File: config.mk
export PLATFORM = ihp-sg13g2
export DESIGN_NAME = tdc_meas_sched
export DESIGN_NICKNAME = d
export VERILOG_FILES = /design/src/rtl/tdc_pkg.sv /design/src/rtl/tdc_meas_sched_frac_sum.sv /design/src/rtl/tdc_meas_sched.sv
export SDC_FILE = /design/constraint.sdc
export NUM_CORES = 1
export LEC_CHECK = 0
export ABC_AREA = 1
export BUFFER_PORTS_ARGS = -buffer_cell sg13g2_buf_2
export CORE_ASPECT_RATIO = 0.75
export CORE_UTILIZATION = 52
export DETAILED_ROUTE_END_ITERATION = 8
export PLACE_DENSITY = 0.78
export SLEW_MARGIN = 30
export SYNTH_ARGS = -nofsm -noshare
export SYNTH_HDL_FRONTEND = slang
export SYNTH_HIERARCHICAL = 1
export SYNTH_SLANG_ARGS = --single-unit
File: constraint.sdc
create_clock -name clocks -period 1.7 [get_ports clocks]
set_input_delay 0.17 -clock clocks [delete_from_list [all_inputs] [get_ports clocks]]
set_output_delay 0.17 -clock clocks [all_outputs]
set_load 0.01 [all_outputs]
File: src/rtl/tdc_pkg.sv
// Shared types and width helpers for the TDC measurement scheduler slice.
package tdc_pkg;

  typedef enum logic [2:0] {
    S_IDLE,
    S_CLEAR,
    S_WAIT_START,
    S_WAIT_STOP,
    S_DONE
  } tdc_sched_state_t;

  localparam int unsigned TDC_FRAC_W = 7;

  // Summed fraction width: enough headroom for CTR_NUM full-scale lanes.
  function automatic int unsigned tdc_fine_w(input int unsigned frac_w,
                                             input int unsigned ctr_num);
    return frac_w + $clog2(ctr_num);
  endfunction

endpackage

File: src/rtl/tdc_meas_sched_frac_sum.sv
// Combinational unsigned sum of the synchronized fraction lanes.
module frac_sum
  import tdc_pkg::*;
#(
  parameter  int unsigned CTR_NUM = 1,
  parameter  int unsigned FRAC_W  = TDC_FRAC_W,
  localparam int unsigned FINE_W  = tdc_fine_w(FRAC_W, CTR_NUM)
) (
  input  logic [FRAC_W-1:0] lanes [CTR_NUM],
  output logic [FINE_W-1:0] sum
);

  always_comb begin
    sum = '0;
    for (int unsigned i = 0; i < CTR_NUM; i++) begin
      sum = sum + FINE_W'(lanes[i]);
    end
  end

endmodule

File: src/rtl/tdc_meas_sched.sv
// Measurement scheduler: clears/enables phase counters, captures start/stop
// fraction snapshots, counts coarse cycles between them, reports result or timeout.
module tdc_meas_sched
  import tdc_pkg::*;
#(
  parameter  int unsigned CTR_NUM  = 1,
  parameter  int unsigned FRAC_W   = TDC_FRAC_W,
  parameter  int unsigned COARSE_W = 16,
  parameter  int unsigned CLR_CYC  = 4,
  localparam int unsigned FINE_W   = tdc_fine_w(FRAC_W, CTR_NUM)
) (
  input  logic                clocks,
  input  logic                rst,
  input  logic                start,
  input  logic                abort,
  input  logic [COARSE_W-1:0] gate_max,
  input  logic [FRAC_W-1:0]   sync_data [CTR_NUM],
  input  logic                sync_valid,
  output logic                ctr_clr,
  output logic                ctr_ena,
  output logic                busy,
  output logic                res_valid,
  output logic                res_timeout,
  output logic [COARSE_W-1:0] res_coarse,
  output logic [FINE_W-1:0]   res_fine_start,
  output logic [FINE_W-1:0]   res_fine_stop
);

  localparam int unsigned CLR_W = (CLR_CYC > 1) ? $clog2(CLR_CYC) : 1;

  tdc_sched_state_t state, nxt;

  logic [CLR_W-1:0]    clr_cnt;
  logic [COARSE_W-1:0] wait_tmr;
  logic [COARSE_W-1:0] coarse;
  logic [COARSE_W-1:0] gate_lat;
  logic [FINE_W-1:0]   fine_start_cap;
  logic [FINE_W-1:0]   frac_total;

  logic clr_last, tmr_hit, cap_start, cap_stop, tmo, accept;

  frac_sum #(
    .CTR_NUM (CTR_NUM),
    .FRAC_W  (FRAC_W)
  ) u_frac_sum (
    .lanes (sync_data),
    .sum   (frac_total)
  );

  assign clr_last = (clr_cnt == CLR_W'(CLR_CYC - 1));
  assign tmr_hit  = (wait_tmr == gate_lat);

  always_ff @(posedge clocks or negedge rst) begin
    if (!rst) state <= S_IDLE;
    else      state <= nxt;
  end

  // Priority inside the wait states: abort, then sync_valid, then timeout.
  always_comb begin
    nxt       = state;
    accept    = 1'b0;
    cap_start = 1'b0;
    cap_stop  = 1'b0;
    tmo       = 1'b0;
    case (state)
      S_IDLE: begin
        if (start && !abort) begin
          accept = 1'b1;
          nxt    = S_CLEAR;
        end
      end
      S_CLEAR: begin
        if (abort)         nxt = S_IDLE;
        else if (clr_last) nxt = S_WAIT_START;
      end
      S_WAIT_START: begin
        if (abort) begin
          nxt = S_IDLE;
        end else if (sync_valid) begin
          cap_start = 1'b1;
          nxt       = S_WAIT_STOP;
        end else if (tmr_hit) begin
          tmo = 1'b1;
          nxt = S_DONE;
        end
      end
      S_WAIT_STOP: begin
        if (abort) begin
          nxt = S_IDLE;
        end else if (sync_valid) begin
          cap_stop = 1'b1;
          nxt      = S_DONE;
        end else if (tmr_hit) begin
          tmo = 1'b1;
          nxt = S_DONE;
        end
      end
      S_DONE:  nxt = S_IDLE;
      default: nxt = S_IDLE;
    endcase
  end

  assign busy      = (state != S_IDLE);
  assign ctr_clr   = (state == S_CLEAR);
  assign ctr_ena   = (state == S_WAIT_START) || (state == S_WAIT_STOP);
  assign res_valid = (state == S_DONE);

  always_ff @(posedge clocks or negedge rst) begin
    if (!rst) begin
      clr_cnt        <= '0;
      wait_tmr       <= '0;
      coarse         <= '0;
      gate_lat       <= '0;
      fine_start_cap <= '0;
    end else begin
      if (accept) begin
        gate_lat       <= gate_max;
        fine_start_cap <= '0;
        clr_cnt        <= '0;
      end else if (state == S_CLEAR) begin
        clr_cnt <= clr_cnt + CLR_W'(1);
      end

      if (nxt != state)  wait_tmr <= '0;
      else if (ctr_ena)  wait_tmr <= wait_tmr + COARSE_W'(1);

      if (cap_start) begin
        fine_start_cap <= frac_total;
        coarse         <= '0;
      end else if (state == S_WAIT_STOP && coarse != '1) begin
        coarse <= coarse + COARSE_W'(1);
      end
    end
  end

  // Result fields are loaded on the transition into DONE so they stay
  // stable from the res_valid cycle until the next result.
  always_ff @(posedge clocks or negedge rst) begin
    if (!rst) begin
      res_timeout    <= 1'b0;
      res_coarse     <= '0;
      res_fine_start <= '0;
      res_fine_stop  <= '0;
    end else if (cap_stop) begin
      res_timeout    <= 1'b0;
      res_coarse     <= (coarse == '1) ? coarse : coarse + COARSE_W'(1);
      res_fine_start <= fine_start_cap;
      res_fine_stop  <= frac_total;
    end else if (tmo) begin
      res_timeout    <= 1'b1;
      res_coarse     <= '1;
      res_fine_start <= (state == S_WAIT_STOP) ? fine_start_cap : '0;
      res_fine_stop  <= '0;
    end
  end

endmodule
==> flow_summary_export.csv <==
group,metric,value,unit
route,drt_pass1_iterations,4,
timing,hold_viol,0,
worst_setup_path,critPathKind,"reg -> reg",
timing,finClkSkew,0.00300,ns
global_routing,grt_pass1_vias,3886,
clocking,clk_pin_slew,0.03,ns
min_path,worstHoldPathCells,3,
clocking,root_buffer,"buf_8",
clocking,htreeDepth,4,
die,num_rows,28,
timing,worst_pin_slew,0.263,ns
timing,setup_violations,0,
outcome,status,"finished, violations left",
route,wl_metal4,386,um
route,totalWireLength,15.2,mm
cells_and_area,multi_input_area,0.00312,sq mm
cells_and_area,mostFrequentLayoutCell,"dfrbpq_1",
timing,slew_violations,0,
cells_and_area,nets,648,
place,gp_congestion,0.543,
min_path,min_path_type,"in -> reg",
logic_synthesis,synth_area_per_cell,16.4,sq um
route,num_vias,3627,
power,leakage,406,nW
die,initial_core_util,53.5,%
cells_and_area,drive_gt1_share,21.3,%
logic_synthesis,synth.top_cell.area_share,54.6,%
job,cap_violations,0,
min_path,worstHoldStart,"gate_max[3]",
clocking,cts_tree,"done",
timing,drv_fanout,1,
clocking,clock_sinks,91,
die,die_w,180,um
worst_setup_path,ff2ff_setup_slack,0.03,ns
route,drt-initial-drc-count,301,
global_routing,grt-ovfl-total,0,
logic_synthesis,ys_ff_latch,91,
worst_setup_path,end_kind,"flop",
die,core,0.0152,sq mm
logic_synthesis,yosysUniqueCellTypes,24,
worst_setup_path,worstReg2RegEnd,"coarse[13]",
cells_and_area,areaGrowthSynthToFinish,20.8,%
die,die_area,0.0258,sq mm
clocking,clock_path_buffers,2,
route,topRoutingLayerUsed,"Metal4",
worst_setup_path,cp.arrival,1.84,ns
worst_setup_path,critPathLaunch,"coarse[1]",
logic_synthesis,ys_warn_count,4,
route,wl_metal3,7.18,mm
worst_setup_path,worstSetupEndpoint,"coarse[13]",
timing,rsz0062_at_grt,"true",
die,fp.dieH,143,um
outcome,violations,"fanout limit",
power,ir_drop,15000,uV
worst_setup_path,crit_path_start_kind,"flop",
route,vias_per_cell,5.82,
worst_setup_path,crit_fanout,6,
place,dpl_cell_area,0.00896,sq mm
timing,layout_min_cycle_time,1.67,ns
clocking,cts_inserted_buffers,17,
route,drt-metal2-wl,7.67,mm
logic_synthesis,syn_area,0.00816,sq mm
worst_setup_path,critPathMostFrequentCell,"nor3_2",
route,wl_per_cell,24.5,um
timing,holdWs,0.0542,ns
worst_setup_path,r2r_cells,12,
timing,min_period_over_period,98.0,%
timing,slew_headroom,89.5,%
die,ios,63,
logic_synthesis,synth_area_leaders,"dfrbpq_1 (55%), nand2_1 (7.5%), nand3_1 (5.7%)",
worst_setup_path,worstPathCellList,"nand2_2 > nor3_2 > nand4_1 > nor3_2 > nand4_1 > nor3_2 > nand3_1 > buf_4 > nand2_2 > buf_8 > nand3_1 > nand2_1",
cells_and_area,diodes,0,
power,cellPowerDensity,814,mW/mm^2
global_routing,grt_max_degree,17,
cells_and_area,fillers,744,
cells_and_area,final_cell_mix,"dfrbpq_1 (89), nand2_1 (83), buf_2 (70)",
logic_synthesis,seq_area_frac_synth,54.6,%
die,tap-cell-count,0,
place,dp_hpwl,11.3,mm
worst_setup_path,cp.required,1.87,ns
cells_and_area,design_area,0.00986,sq mm
place,io_buffers,62,
global_routing,antenna_found_initial,0,
worst_setup_path,r2r-start,"coarse[1]",
global_routing,track_usage,8.24,%
cells_and_area,seq_area,0.00446,sq mm
route,drtAntennaViolNets,0,
timing,fmax,600,MHz
global_routing,grt_pass1_wl,24.1,mm
logic_synthesis,synthCells,497,
worst_setup_path,critical-path-max-stage-delay,0.20,ns
route,drcViolationCount,0,
logic_synthesis,synth_top_area_cell,"dfrbpq_1",
logic_synthesis,synth_nets,525,
clocking,worstSkewPairLatency,0.29,ns
worst_setup_path,cpMaxStageDelayCell,"dfrbpq_2",
==> worst max-delay path, delay by kind of cell (launching register included) <==
family / cells / cell delay (ns)
flip-flops: 1 / 0.20
AND/OR/NAND/NOR: 10 / 1.14
buffers and inverters: 2 / 0.21
==> power breakdown <==
part / internal, W / switching (W) / total, W
Combinational: 0.000759 / 0.000900 / 0.00166
Sequential: 0.00395 / 0.000347 / 0.00430
Clock: 0.00142 / 0.000657 / 0.00207
==> repair_timing <==
action / in CTS / in global routing
setup buffers: 2 / 6
gates resized for setup: 2 / 11
endpoints found under the setup margin: 16 / 39
pin swaps: 2 / 4
hold buffers: 0 / 0
==> logic make-up (layout without fill, tap and decap cells) <==
family                    count (synthesis)  after routing  share of synthesized area [%]
AOI/OAI and AO/OA                        58             58                           7.22
xor gates and xnor gates                 35             35                           6.23
buffers and inverters                    91            217                           7.45
and+or+nand+nor                         210            210                           21.8
DFF                                      91             91                           54.6
muxes                                    12             12                           2.67
==> metrics by stage <==
stage | setup WS [ns] | cells | TNS (ns) | utilization [%] | total power (W)
finish | 0.0338 | 623 | 0 | 64.7 | 0.00803
global route | -0.0816 | 623 | -0.887 | 64.7 | 0.00840
CTS | 0.00609 | 617 | 0 | 64.1 | 0.00802
detailed placement | -0.0798 | 593 | -0.534 | 58.8 | 0.00590
global placement | 0.0833 | 593 | 0 | 58.8 | 0.00583
floorplan | 0.000485 | 497 | 0 | - | 0.00523
==> how the worst min path moves through the flow <==
stage / end / slack (ns)
final: gate_lat[3] / 0.05
after global routing: gate_lat[7] / 0.04
after CTS: gate_lat[3] / 0.04
after detailed placement: res_coarse[3] / 0.28
after global placement: clr_cnt[1] / 0.28
after floorplan: clr_cnt[0] / 0.27
==> registers in the layout, indices dropped and copies added (netlist names) <==
register and flops:
coarse 16, fine_start_cap 7, gate_lat 16, res_timeout 1, state 3, wait_tmr 16
res_fine_stop 7, res_coarse 16, res_fine_start 7, clr_cnt 2
==> synth_stat cells (all sizes together) <==
| master | count |
|---|---|
| dfrbpq | 91 |
| and2 | 3 |
| a21oi | 27 |
| nor3 | 14 |
| inv | 66 |
| nor2b | 7 |
| nor2 | 37 |
| nand3 | 51 |
| a22oi | 5 |
| xor2 | 9 |
| xnor2 | 26 |
| mux2 | 12 |
| buf | 25 |
| nand4 | 9 |
| o21ai | 26 |
| nand2 | 89 |
==> area by class of cell <==
| cell class | count | area share, % |
|---|---|---|
| multi-input combinational | 315 | 31.7 |
| clock buffer | 17 | 7.60 |
| inverter | 66 | 3.70 |
| timing repair buffer | 129 | 11.5 |
| sequential | 91 | 45.3 |
| clock inverter | 5 | 0.276 |
==> layer usage <==
layer   track usage [%]  vias up
Metal5                0        -
Metal4                0        0
Metal3             14.0       55
Metal2             19.5     1662
Metal1                -     1910
(Power assumes the default switching activity.)
